**src/rtl/t0_stream_arbiter.sv**
```systemverilog
// Two-source stream arbiter feeding blade_top t0_data: post-reset holdoff, alternating
// grants per packet, and a forced rotation once a grant has carried MAX_BURST beats.
//   state  | meaning
//   HOLD   | post-reset settle, counts HOLDOFF cycles, nothing passes
//   IDLE   | one arbitration cycle between grants
//   GRANT0 | source 0 owns the merged stream
//   GRANT1 | source 1 owns the merged stream
module t0_stream_arbiter #(
  parameter int DATA_W    = 32,
  parameter int HOLDOFF   = 16,
  parameter int MAX_BURST = 64
) (
  input  logic              CLK,
  input  logic              MIB_MASTER_RESET,
  input  logic              i_enable,
  input  logic [DATA_W-1:0] s0_data,
  input  logic              s0_valid,
  input  logic              s0_last,
  output logic              s0_ready,
  input  logic [DATA_W-1:0] s1_data,
  input  logic              s1_valid,
  input  logic              s1_last,
  output logic              s1_ready,
  output logic [DATA_W-1:0] m_data,
  output logic              m_valid,
  output logic              m_last,
  input  logic              m_ready,
  output logic [1:0]        o_grant,
  output logic              o_burst_cut
);

  localparam int BEAT_W = $clog2(MAX_BURST + 1);

  typedef enum logic [1:0] {HOLD, IDLE, GRANT0, GRANT1} state_t;

  state_t            state, state_nxt;
  logic [7:0]        hold_cnt, hold_cnt_nxt;
  logic [BEAT_W-1:0] beat_cnt, beat_cnt_nxt;
  logic              last_served, last_served_nxt;
  logic              burst_cut, burst_cut_nxt;
  logic              xfer, burst_full;

  always_ff @(posedge CLK or posedge MIB_MASTER_RESET) begin
    if (MIB_MASTER_RESET) begin
      state       <= HOLD;
      hold_cnt    <= '0;
      beat_cnt    <= '0;
      last_served <= 1'b1;
      burst_cut   <= 1'b0;
    end else begin
      state       <= state_nxt;
      hold_cnt    <= hold_cnt_nxt;
      beat_cnt    <= beat_cnt_nxt;
      last_served <= last_served_nxt;
      burst_cut   <= burst_cut_nxt;
    end
  end

  // Datapath is a pure mux on state so an asynchronous reset clears it at once.
  always_comb begin
    m_data   = '0;
    m_valid  = 1'b0;
    m_last   = 1'b0;
    s0_ready = 1'b0;
    s1_ready = 1'b0;
    o_grant  = 2'b00;
    case (state)
      GRANT0: begin
        m_data   = s0_data;
        m_valid  = s0_valid;
        m_last   = s0_last;
        s0_ready = m_ready;
        o_grant  = 2'b01;
      end
      GRANT1: begin
        m_data   = s1_data;
        m_valid  = s1_valid;
        m_last   = s1_last;
        s1_ready = m_ready;
        o_grant  = 2'b10;
      end
      default: ;
    endcase
  end

  assign xfer        = m_valid & m_ready;
  assign burst_full  = (beat_cnt == BEAT_W'(MAX_BURST - 1));
  assign o_burst_cut = burst_cut;

  always_comb begin
    state_nxt       = state;
    hold_cnt_nxt    = hold_cnt;
    beat_cnt_nxt    = beat_cnt;
    last_served_nxt = last_served;
    burst_cut_nxt   = 1'b0;
    case (state)
      HOLD: begin
        if (hold_cnt == 8'(HOLDOFF - 1)) state_nxt = IDLE;
        else hold_cnt_nxt = hold_cnt + 8'd1;
      end
      IDLE: begin
        beat_cnt_nxt = '0;
        // With both requesting, the source not served last wins.
        if (i_enable) begin
          if (s0_valid && (!s1_valid || last_served)) state_nxt = GRANT0;
          else if (s1_valid) state_nxt = GRANT1;
        end
      end
      GRANT0, GRANT1: begin
        if (xfer) begin
          beat_cnt_nxt = beat_cnt + BEAT_W'(1);
          if (m_last || burst_full) begin
            state_nxt       = IDLE;
            last_served_nxt = (state == GRANT1);
            burst_cut_nxt   = !m_last;
          end
        end
      end
      default: state_nxt = HOLD;
    endcase
  end

endmodule

```
**config.mk**
```make
export PLATFORM = asap7
export DESIGN_NAME = t0_stream_arbiter
export DESIGN_NICKNAME = d
export VERILOG_FILES = /design/src/rtl/t0_stream_arbiter.sv
export SDC_FILE = /design/constraint.sdc
export NUM_CORES = 1
export LEC_CHECK = 0
export ABC_AREA = 1
export BUFFER_PORTS_ARGS = -buffer_cell BUFx4_ASAP7_75t_R
export CAP_MARGIN = 20
export CORE_MARGIN = 1
export CORE_UTILIZATION = 49
export CORNER = TC
export DETAILED_ROUTE_END_ITERATION = 7
export PLACE_DENSITY = 0.87
export SLEW_MARGIN = 10
export SYNTH_ARGS = -nofsm -noshare
export SYNTH_HDL_FRONTEND = slang
export SYNTH_SLANG_ARGS = --single-unit
export TNS_END_PERCENT = 1
```
**constraint.sdc**
```tcl
# times in ps, capacitances in fF
create_clock -name CLK -period 680 [get_ports CLK]
set_input_delay 68 -clock CLK [delete_from_list [all_inputs] [get_ports CLK]]
set_output_delay 68 -clock CLK [all_outputs]
set_load 0.5 [all_outputs]
```
Yosys cells after proc, flatten, opt, wreduce, memory -nomap -nowiden. Cells that the tools add are included.

Bits in registers: 19. Output and inout bits: 39. Input bits: 72.

Add/sub/neg operators: 2. Mux-type cells: 18. Bitwise gates (word level): 2. Eq/ne operators: 10. Reduce and logical (&&, ||, !) cells: 12.

Operators with widths (number): 32-bit one-hot mux with 2 select lines (1); 7-bit one-hot mux with 2 select lines (1); 2-bit two-way mux (6); 8-bit by 1-bit adder with 8-bit output (second input constant) (1); 8-bit by 4-bit equality test with 1-bit output (second input constant) (1); 2-bit != test (second input constant) (4); 7-bit by 1-bit adder with 7-bit output (second input constant) (1); 7-bit by 6-bit equality test with 1-bit output (second input constant) (1); 7-bit two-way mux (1); 2-bit one-hot mux with 3 select lines (1); 1-bit two-way mux (5); 5-bit AND reduction (1); 2-bit equality test (second input constant) (2); 1-bit one-hot mux with 2 select lines (2); 2-bit one-hot mux with 2 select lines (1); 2-bit AND reduction (2); 3-bit != test (second input constant) (1); 3-bit AND reduction (1); 2-bit by 1-bit equality test with 1-bit output (second input constant) (1); 1-bit zero test (2); 2-bit zero test (1); 1-bit logical OR (2); 2-bit nonzero test (1); 2-bit OR reduction (1); 3 further kinds (3).

Depth between registers and ports, before layout. Gate-level depths: netlist (run 1).

Depth in word-level cells: 6. Depth in mapped cells: 8. Gate-level depth less buffers: 7.

Worst setup path before layout (run 1). No wires, ideal clock.

Path kind: register to output. From: register state[1]. To: output port m_data[23]. Data required time: 612.0 ps. Stages on the path, launching flop included: 5. Buffers on the path: 2. Arrival: 172.9 ps. Path slack: 439.1 ps. Cell sequence: DFFASRHQNx1 -> BUFx12f -> NOR2x2 -> BUFx2 -> AO22x1.

Word-level cells in the longest chain between the ends: 2.

Ends and longest elaborated chain: start, declared (RTL line 36) `state_t state, state_nxt;`; start signal, assigned (RTL line 51) `state <= state_nxt;`; 2-bit equality test (RTL line 67) `case (state)`; 32-bit one-hot mux with 2 select lines * (RTL line 67); end, declared (RTL line 24) `output logic [DATA_W-1:0] m_data,`.

Mark *: on every way between the ends. The rest lies on a longest branch, timed or not.

Worst setup path in the final report (run 1).
From: register state[1]. To: output port m_last.

Word-level cells in the longest chain between the ends: 2.

Ends and longest elaborated chain: 2-bit equality test (RTL line 67); 1-bit one-hot mux with 2 select lines * (RTL line 67); end, declared (RTL line 26) `output logic m_last,`.

Marks and branches as above.

==> results of run 1 <==
-- synth_stat cells --
cell type     n  area, um2
XNOR2x2       4      0.642
TIEHIx1       1     0.0437
XOR2x2        3      0.481
AO22x1       32       4.20
NOR3x1        2      0.321
AND2x2        6      0.525
OR4x1         1      0.102
NOR2x2        5      0.729
BUFx6f        1      0.146
OA211x2       2      0.233
AND3x2        1      0.102
OAI21x1      13       1.52
NAND2x2       3      0.437
AOI21x1       6      0.700
BUFx2         6      0.437
INVx1        16      0.700
BUFx12f       1      0.262
AO21x1        6      0.525
NAND2x1      17       1.49
NAND3x1       2      0.321
INVx5         1      0.102
OA21x2        4      0.408
OR3x1         1     0.0875
NOR2x1       23       2.01
INVx2         1     0.0583
DFFASRHQNx1  19       7.20
AND3x1        2      0.175
-- kinds of logic (layout without fill, tap and decap cells) --
group / count (synthesis) / in the layout / synth area share [%]
AND/OR/NAND/NOR: 63 / 63 / 26.3
flip-flops: 19 / 19 / 30.1
other: 1 / 19 / 0.183
buffers and inverters: 26 / 132 / 7.12
XOR/XNOR: 7 / 7 / 4.69
AO/OA/AOI/OAI: 63 / 63 / 31.6
-- worst max-delay path, stage by stage, from the launching register on --
cell and delay [ps]:
DFFASRHQNx1 117, NOR2x2 82, NAND2x2 34, NAND2x2 18, BUFx4 31
-- power by group --
group / internal [uW] / leakage (uW) / total (uW) / switching (uW)
combinational: 102 / 0.0268 / 180 / 77.4
sequential: 40.3 / 0.00298 / 59.0 / 18.7
clock: 10.7 / 0.000512 / 21.0 / 10.3
total: 153 / 0.0303 / 260 / 106
-- how the worst max path moves through the flow --
stage                          from                       to  slack (ps)
5_1_grt        state[1]$_DFFE_PP0P_                  m_valid         269
3_5_place_dp   state[1]$_DFFE_PP0P_  beat_cnt[5]$_DFFE_PP0P_         330
6_report       state[1]$_DFFE_PP0P_                   m_last         282
4_1_cts        state[1]$_DFFE_PP0P_                   m_last         282
3_3_place_gp   state[1]$_DFFE_PP0P_  beat_cnt[5]$_DFFE_PP0P_         332
2_1_floorplan  state[1]$_DFFE_PP0P_               m_data[23]         439
-- metal layers --
layer	track usage [%]	vias up
M2	23.1	1139
M7	0	-
M3	17.5	176
M4	3.88	33
M1	-	845
M5	2.58	0
M6	0	0
-- metrics by stage --
stage / worst slack, ps / hold WS [ps]
6_report: 282 / 49.5
5_1_grt: 269 / 47.4
3_5_place_dp: 330 / 57.7
2_1_floorplan: 439 / 54.8
3_3_place_gp: 332 / 57.3
4_1_cts: 282 / 48.9
-- area by class of cell --
| class | instances | area (um2) | area share [%] |
|---|---|---|---|
| Clock buffer | 4 | 0.423 | 1.14 |
| Inverter | 18 | 0.860 | 2.32 |
| Multi-Input combinational cell | 133 | 15.0 | 40.5 |
| Sequential cell | 19 | 7.20 | 19.5 |
| Tap cell | 50 | 1.46 | 3.94 |
| Tie cell | 19 | 0.831 | 2.25 |
| Timing Repair Buffer | 110 | 11.2 | 30.3 |
-- sequential cells by signal (all words and copies together), names as in the netlist --
signal,cells
beat_cnt,7
hold_cnt,8
last_served,1
o_burst_cut,1
state,2
==> results.json, run 1 <==
{
  "period_share_pct": 58.6,
  "num_io_pins": 111,
  "htree_levels": 1,
  "gp_congestion": 0.589,
  "diodes": 0,
  "max_slew_margin_pct": 48.8,
  "grt_max_degree": 38,
  "worst_pin_slew_ps": 164,
  "wirelength_um": 636,
  "numClockSinks": 19,
  "crit_type": "flip-flop to primary output",
  "wl_m4_um": 107,
  "std_cell_rows": 25,
  "outcome": "finished clean",
  "total_power_uw": 260,
  "tritoncts": "done",
  "path_clk_slew_ps": 33,
  "grt_pass1_wl_um": 975,
  "routed-wl-m3_um": 268,
  "synth_cells": 179,
  "clk_latency_ps": 46,
  "clock_skew_ps": 3.84,
  "cts_buffers": 3,
  "antenna_left": 0,
  "viasPerCell": 6.21,
  "start_util_pct": 51.3,
  "cp_data_required_time_ps": 612,
  "maxCapViolCount": 0,
  "yosysWarnings": 1,
  "routed.top_layer": "M5",
  "setup_violations": 0,
  "drc": 0,
  "core_region_area_um2": 46.7,
  "postCtsSetupRepairBufs": 0,
  "cp-end-kind": "primary output",
  "drv_slew": 0,
  "ys_ff_latch": 19,
  "avgRoutedWirePerCell_um": 1.80,
  "r2r_end": "beat_cnt[5]$_DFFE_PP0P_",
  "n_fill_cell": 248,
  "drt_pre_antenna_iters": 2,
  "postLayoutCellArea_um2": 37.0,
  "grt_pass1_vias": 1959,
  "reg2reg_depth": 6,
  "drt_iter0_drc": 31,
  "die-area_um2": 80.8,
  "die_x_um": 8.99,
  "area_delta_synth_final_pct": 54.5,
  "ctsResizeCount": 0,
  "power.leakage_uw": 0.0303,
  "worstPathMaxFanout": 37,
  "worstSetupStartpointType": "flip-flop",
  "postSynthAreaPerCell_um2": 0.134,
  "fin_cells": 353,
  "postLayoutCoreUtil_pct": 79.3,
  "hold_depth": 3,
  "max_freq_mhz": 2510,
  "cts_root_buf": "BUFx2",
  "vdd_ir_drop_max_v": 0.00201,
  "synth_area_um2": 24.0,
  "cts_hold_buf": 0,
  "final_cell_mix": "110 x BUFx4, 32 x AO22x1, 23 x NOR2x1",
  "vias": 2193,
  "cp.arrival_ps": 330,
  "hold_path.class": "primary input to flip-flop",
  "final_hold_viol_count": 0,
  "placed_area_um2": 36.6,
  "r2r_start": "state[1]$_DFFE_PP0P_",
  "worstHoldStart": "s1_last",
  "rsz0062_at_grt": "false",
  "cts_max_path_buffers": 2,
  "final_common_cell": "BUFx4",
  "final_nets": 376,
  "r2r_setup_slack_ps": 331,
  "grt_util_all_layers_pct": 9.64,
  "synth.distinct_cells": 27,
  "fin_crit_ps": 398,
  "dpl.hpwl_um": 536,
  "grt_overflow": 0,
  "seq_area_frac_synth_pct": 30.1,
  "io_buffers": 110,
  "setup_tns_ps": 0,
  "powerDensity_nw_per_um2": 7020,
  "hold_path_end": "o_burst_cut$_DFF_PP0_",
  "drive_gt1_share_pct": 47.5,
  "m2Wirelength_um": 237,
  "dpl.cell_count": 349,
  "die_h_um": 8.99
}
No activity file was read; power rests on OpenSTA's default activity.
==> inputs of run 2 (changes only) <==
- CORE_UTILIZATION: 49 -> 46
- PLACE_DENSITY: 0.87 -> 0.83
- clock period: 680 -> 370 ps (I/O delays scaled with it)
==> run 2 against run 1 <==
  * Clock power rose by 83%
  * Total power up 86%
  * Utilization down 5.3 points
  * Clock skew increased by 0.60 ps
  * Cell count up 1.4%
  * Via count is 3.2% lower
  * Critical path type unchanged
==> results.json, run 2 (synthesized netlist as in run 1, its figures left out) <==
{
  "holdWs_ps": 19.6,
  "max_stage_delay_ps": 103,
  "final_hold_viol_count": 0,
  "antenna_left": 0,
  "grt_pass1_vias": 1956,
  "drt_pre_antenna_iters": 3,
  "r2r_setup_slack_ps": 81,
  "core_region_area_um2": 50.4,
  "gp_congestion": 0.569,
  "grt_max_degree": 35,
  "path_cells": "INVx2 > NOR2x2 > BUFx3 > AO22x1 > BUFx4",
  "final_nets": 379,
  "num_io_pins": 111,
  "powerDensity_nw_per_um2": 13000,
  "startpoint": "state[0]$_DFFE_PP0P_",
  "grt_overflow": 0,
  "grt_pass1_wl_um": 986,
  "drc": 0,
  "area_delta_synth_final_pct": 55.8,
  "numClockSinks": 19,
  "regMostFlops": "hold_cnt",
  "grt_util_all_layers_pct": 9.01,
  "period_share_pct": 93.5,
  "clk_latency_ps": 47,
  "wl_m4_um": 102,
  "final_cell_mix": "110 x BUFx4, 32 x AO22x1, 23 x NOR2x1",
  "hold_path.class": "primary input to flip-flop",
  "cp.buffers_inverters": 3,
  "setup_tns_ps": 0,
  "postCtsSetupRepairBufs": 0,
  "fin_crit_ps": 346,
  "routed.top_layer": "M5",
  "worst_pin_slew_ps": 159,
  "clock_skew_ps": 4.44,
  "viasPerCell": 5.93,
  "crit_type": "flip-flop to primary output",
  "ff_latch_area_um2": 7.20,
  "crit_end": "m_data[14]",
  "drv_slew": 0,
  "routed-wl-m3_um": 251,
  "cp.arrival_ps": 309,
  "setup_violations": 0,
  "n_fill_cell": 279,
  "drive_gt1_share_pct": 48.0,
  "start_util_pct": 47.5,
  "die-area_um2": 84.9,
  "ctsResizeCount": 0,
  "cts_buffers": 3,
  "path_clk_slew_ps": 33,
  "tritoncts": "done",
  "std_cell_rows": 26,
  "cts_hold_buf": 0,
  "m2Wirelength_um": 246,
  "power.leakage_uw": 0.0306,
  "cts_max_path_buffers": 2,
  "reg2reg_depth": 7,
  "path_delay_family": "flip-flops",
  "rsz0062_at_grt": "false",
  "dpl.hpwl_um": 543,
  "outcome": "finished clean",
  "worstPathMaxFanout": 33,
  "multi_input_area_um2": 15.0,
  "reg_top3": "hold_cnt: 8 flops, beat_cnt: 7 flops, state: 2 flops",
  "max_freq_mhz": 2890,
  "worstSetupStartpointType": "flip-flop",
  "diodes": 0,
  "die_h_um": 9.22,
  "wirelength_um": 630,
  "cp_data_required_time_ps": 333,
  "htree_levels": 1,
  "vdd_ir_drop_max_v": 0.00326,
  "largest_register_ffs": 8,
  "vias": 2123,
  "final_common_cell": "BUFx4",
  "maxCapViolCount": 0,
  "crit_path_top_delay_cell": "DFFASRHQNx1",
  "max_slew_margin_pct": 50.3,
  "r2r_end": "beat_cnt[1]$_DFFE_PP0P_",
  "avgRoutedWirePerCell_um": 1.76,
  "io_buffers": 110,
  "cp-end-kind": "primary output",
  "r2r_start": "state[1]$_DFFE_PP0P_",
  "cts_root_buf": "BUFx2",
  "drt_iter0_drc": 9,
  "die_x_um": 9.22,
  "path_depth": 5
}
run 2: cell count changes in the layout (fill, tap and decap cells not counted):
cell / previous run / this run
BUFx3: 0 / 3
run 2: final cells by class:
cell class | instances | share of cell area [%]
repair buffers | 113 | 30.8
clock buffers | 4 | 1.13
tie cells | 19 | 2.23
inverters | 18 | 2.30
multi-input cells | 133 | 40.2
well taps | 52 | 4.06
flip-flops and latches | 19 | 19.3
run 2: worst register-to-register path: stages (launching register included):
cell	delay (ps)
DFFASRHQNx1	98
INVx5	29
NAND2x1	30
NOR2x1	18
OAI21x1	37
NAND2x2	27
NOR2x1	15
AO21x1	18
run 2: worst min path at each step:
stage / startpoint / end / cells after the start / slack [ps]
final: s1_last / o_burst_cut$_DFF_PP0_ / 3 / 20
after global routing: s1_last / o_burst_cut$_DFF_PP0_ / 3 / 17
after CTS: s1_last / o_burst_cut$_DFF_PP0_ / 3 / 18
after detailed placement: last_served$_DFFE_PP1P_ / last_served$_DFFE_PP1P_ / 1 / 57
after global placement: last_served$_DFFE_PP1P_ / last_served$_DFFE_PP1P_ / 1 / 57
after floorplan: s1_last / o_burst_cut$_DFF_PP0_ / 2 / 50
run 2: routing by layer:
layer	vias up	GRT usage, %
M7	-	0
M6	0	0
M5	0	3.08
M4	34	5.09
M3	159	15.2
M2	1079	21.1
M1	851	-
run 2: through the flow:
stage	setup WS [ps]	power, uW	util [%]	area, um2	std cells
6_report	24.0	484	74.0	37.3	358
5_1_grt	13.8	505	74.0	37.3	358
4_1_cts	24.7	487	74.0	37.3	358
3_5_place_dp	81.9	449	73.2	36.9	354
3_3_place_gp	84.4	447	73.2	36.9	354
2_1_floorplan	130	322	-	24.7	197
run 2: where the power goes:
group,leakage [uW],switching (uW),internal [uW],total (uW)
combinational,0.0271,148,193,341
clock,0.000512,18.8,19.7,38.5
sequential,0.00298,30.6,74.0,105
total,0.0306,198,286,484
==> inputs of run 3 (changes only) <==
- ABC_AREA: 1 -> default
- PLACE_DENSITY: 0.83 -> 0.82
==> run 3 against run 2 <==
  * Design area increased by 3.0%
  * Combinational power is 7.9% lower
  * Critical path depth stayed put
  * Global-route usage shrank 0.28 points
  * Worst hold slack worse by 0.25 ps
  * Non-clock buffer count grew 3
  * Synthesized area up 4.9%
  * Fmax grew 5.6%
  * Sequential cell count stayed put
  * Total power fell by 16%
  * Critical endpoint is now m_data[16]
  * Largest cell class unchanged
  * Largest power group unchanged
==> results.json, run 3 <==
{
  "outcome": "finished clean",
  "viasPerCell": 5.86,
  "max_slew_margin_pct": 49.0,
  "largest_register_ffs": 8,
  "yosys_most_used_dff": "DFFASRHQNx1",
  "startpoint": "state[0]$_DFFE_PP0P_",
  "die-area_um2": 88.2,
  "antenna_left": 0,
  "worstPathMaxFanout": 18,
  "regMostFlops": "hold_cnt",
  "synth_top_area_share_pct": 28.7,
  "vias": 2304,
  "max_freq_mhz": 3050,
  "drive_gt1_share_pct": 63.4,
  "ctsResizeCount": 0,
  "crit_path_top_delay_cell": "DFFASRHQNx1",
  "cts_hold_buf": 0,
  "final_nets": 412,
  "clock_skew_ps": 3.52,
  "die_x_um": 9.39,
  "die_h_um": 9.39,
  "cts_buffers": 3,
  "max_stage_delay_ps": 90,
  "grt_util_all_layers_pct": 8.73,
  "final_cell_mix": "110 x BUFx4, 71 x AND2x2, 37 x AO21x1",
  "hold_depth": 2,
  "numClockSinks": 19,
  "synth.distinct_cells": 29,
  "area_delta_synth_final_pct": 52.9,
  "tritoncts": "done",
  "worstHoldStart": "i_enable",
  "drc": 0,
  "final_hold_viol_count": 0,
  "path_cells": "INVx2 > BUFx6f > AO21x1 > AND2x2 > BUFx4",
  "path_depth": 5,
  "cp-end-kind": "primary output",
  "synth_most_common_cell": "AND2x2",
  "setup_tns_ps": 0,
  "ys_top_cells_by_area": "DFFASRHQNx1 29%, AND2x2 25%, AO21x1 13%, XOR2x2 3.2%, BUFx2 2.9%",
  "dpl.hpwl_um": 530,
  "drv_slew": 0,
  "synth_common_cells": "71 x AND2x2, 37 x AO21x1, 19 x DFFASRHQNx1",
  "cts_max_path_buffers": 2,
  "cp_data_required_time_ps": 333,
  "synth_cells": 214,
  "r2r_start": "state[0]$_DFFE_PP0P_",
  "drt_pre_antenna_iters": 3,
  "num_io_pins": 111,
  "seq_area_frac_synth_pct": 28.7,
  "postSynthAreaPerCell_um2": 0.117,
  "postCtsSetupRepairBufs": 0,
  "htree_levels": 1,
  "avgRoutedWirePerCell_um": 1.59,
  "postLayoutCellArea_um2": 38.4,
  "ys_ff_latch": 19,
  "cp.arrival_ps": 291,
  "power.leakage_uw": 0.0359,
  "worst_pin_slew_ps": 163,
  "reg_top3": "hold_cnt: 8 flops, beat_cnt: 7 flops, state: 2 flops",
  "path_delay_family": "buffers and inverters",
  "synth_top_area_cell": "DFFASRHQNx1",
  "fin_crit_ps": 328,
  "worstSetupStartpointType": "flip-flop",
  "maxCapViolCount": 0,
  "io_buffers": 110,
  "reg2reg_depth": 6,
  "grt_pass1_vias": 2245,
  "powerDensity_nw_per_um2": 10600,
  "placed_area_um2": 38.1,
  "diodes": 0,
  "vdd_ir_drop_max_v": 0.00235,
  "final_common_cell": "BUFx4",
  "grt_overflow": 0,
  "async_reset_ff_share_pct": 100,
  "std_cell_rows": 27,
  "cts_root_buf": "BUFx2",
  "drt_iter0_drc": 35,
  "grt_max_degree": 35,
  "path_clk_slew_ps": 30,
  "clk_latency_ps": 45,
  "synth_area_um2": 25.1,
  "cp.buffers_inverters": 3,
  "core_region_area_um2": 53.5,
  "hold_path.class": "primary input to flip-flop",
  "yosysWarnings": 1,
  "period_share_pct": 88.6,
  "start_util_pct": 46.9,
  "gp_congestion": 0.521,
  "n_fill_cell": 327,
  "grt_pass1_wl_um": 1010,
  "wirelength_um": 623,
  "crit_type": "flip-flop to primary output",
  "rsz0062_at_grt": "false",
  "setup_violations": 0
}
run 3: cell types whose count changed after synthesis, moves of 4 or more:
cell	previous run	this run
NOR2x2	5	0
NAND2x1	17	5
NOR2x1	23	7
AO22x1	32	0
AOI21x1	6	2
BUFx2	6	10
AO21x1	6	37
OAI21x1	13	2
OR2x2	0	4
AND2x2	6	71
run 3: layout make-up:
class	count	area [um2]	area share, %
tie cells	19	0.831	2.16
well taps	54	1.57	4.10
multi-input cells	167	16.1	41.9
repair buffers	116	11.8	30.7
flip-flops and latches	19	7.20	18.7
inverters	14	0.627	1.63
clock buffers	4	0.292	0.759
run 3: cell families after synthesis:
kind of cell / Yosys count / synth area share (%)
flip-flops: 19 / 28.7
AO/OA/AOI/OAI: 50 / 19.3
AND/OR/NAND/NOR: 108 / 39.0
buffers and inverters: 27 / 7.13
other: 1 / 0.174
XOR/XNOR: 9 / 5.74
run 3: path summary, 6_finish.rpt:
check	to	slack, ps
max	m_data[16]	42
min	state[1]$_DFFE_PP0P_	19
max reg2reg	state[1]$_DFFE_PP0P_	80
min reg2reg	hold_cnt[4]$_DFFE_PP0P_	68
max in group asynchronous	last_served$_DFFE_PP1P_	265
min in group asynchronous	hold_cnt[5]$_DFFE_PP0P_	33
run 3: where the power goes:
group	switching [uW]	total (uW)	internal [uW]	leakage (uW)
clock network	17.4	28.5	11.0	0.000273
registers	9.27	63.7	54.5	0.00310
logic	112	314	203	0.0325
total	138	406	268	0.0359
run 3: stage by stage:
stage | utilization [%] | total power [uW] | hold slack (ps) | instances | setup WS [ps]
4_1_cts | 71.8 | 411 | 17.7 | 393 | 41.9
3_3_place_gp | 71.2 | 380 | 67.2 | 389 | 86.8
2_1_floorplan | - | 264 | 47.1 | 232 | 103
5_1_grt | 71.8 | 424 | 16.6 | 393 | 30.0
3_5_place_dp | 71.2 | 382 | 68.2 | 389 | 83.0
6_report | 71.8 | 406 | 19.3 | 393 | 42.3
run 3: routing by layer:
layer / GRT usage (%) / vias up / wire length (um)
M1: - / 932 / -
M2: 19.8 / 1149 / 221
M3: 16.5 / 166 / 267
M4: 2.56 / 57 / 87
M5: 3.85 / 0 / 48
M6: 0 / 0 / 0
M7: 0 / - / 0
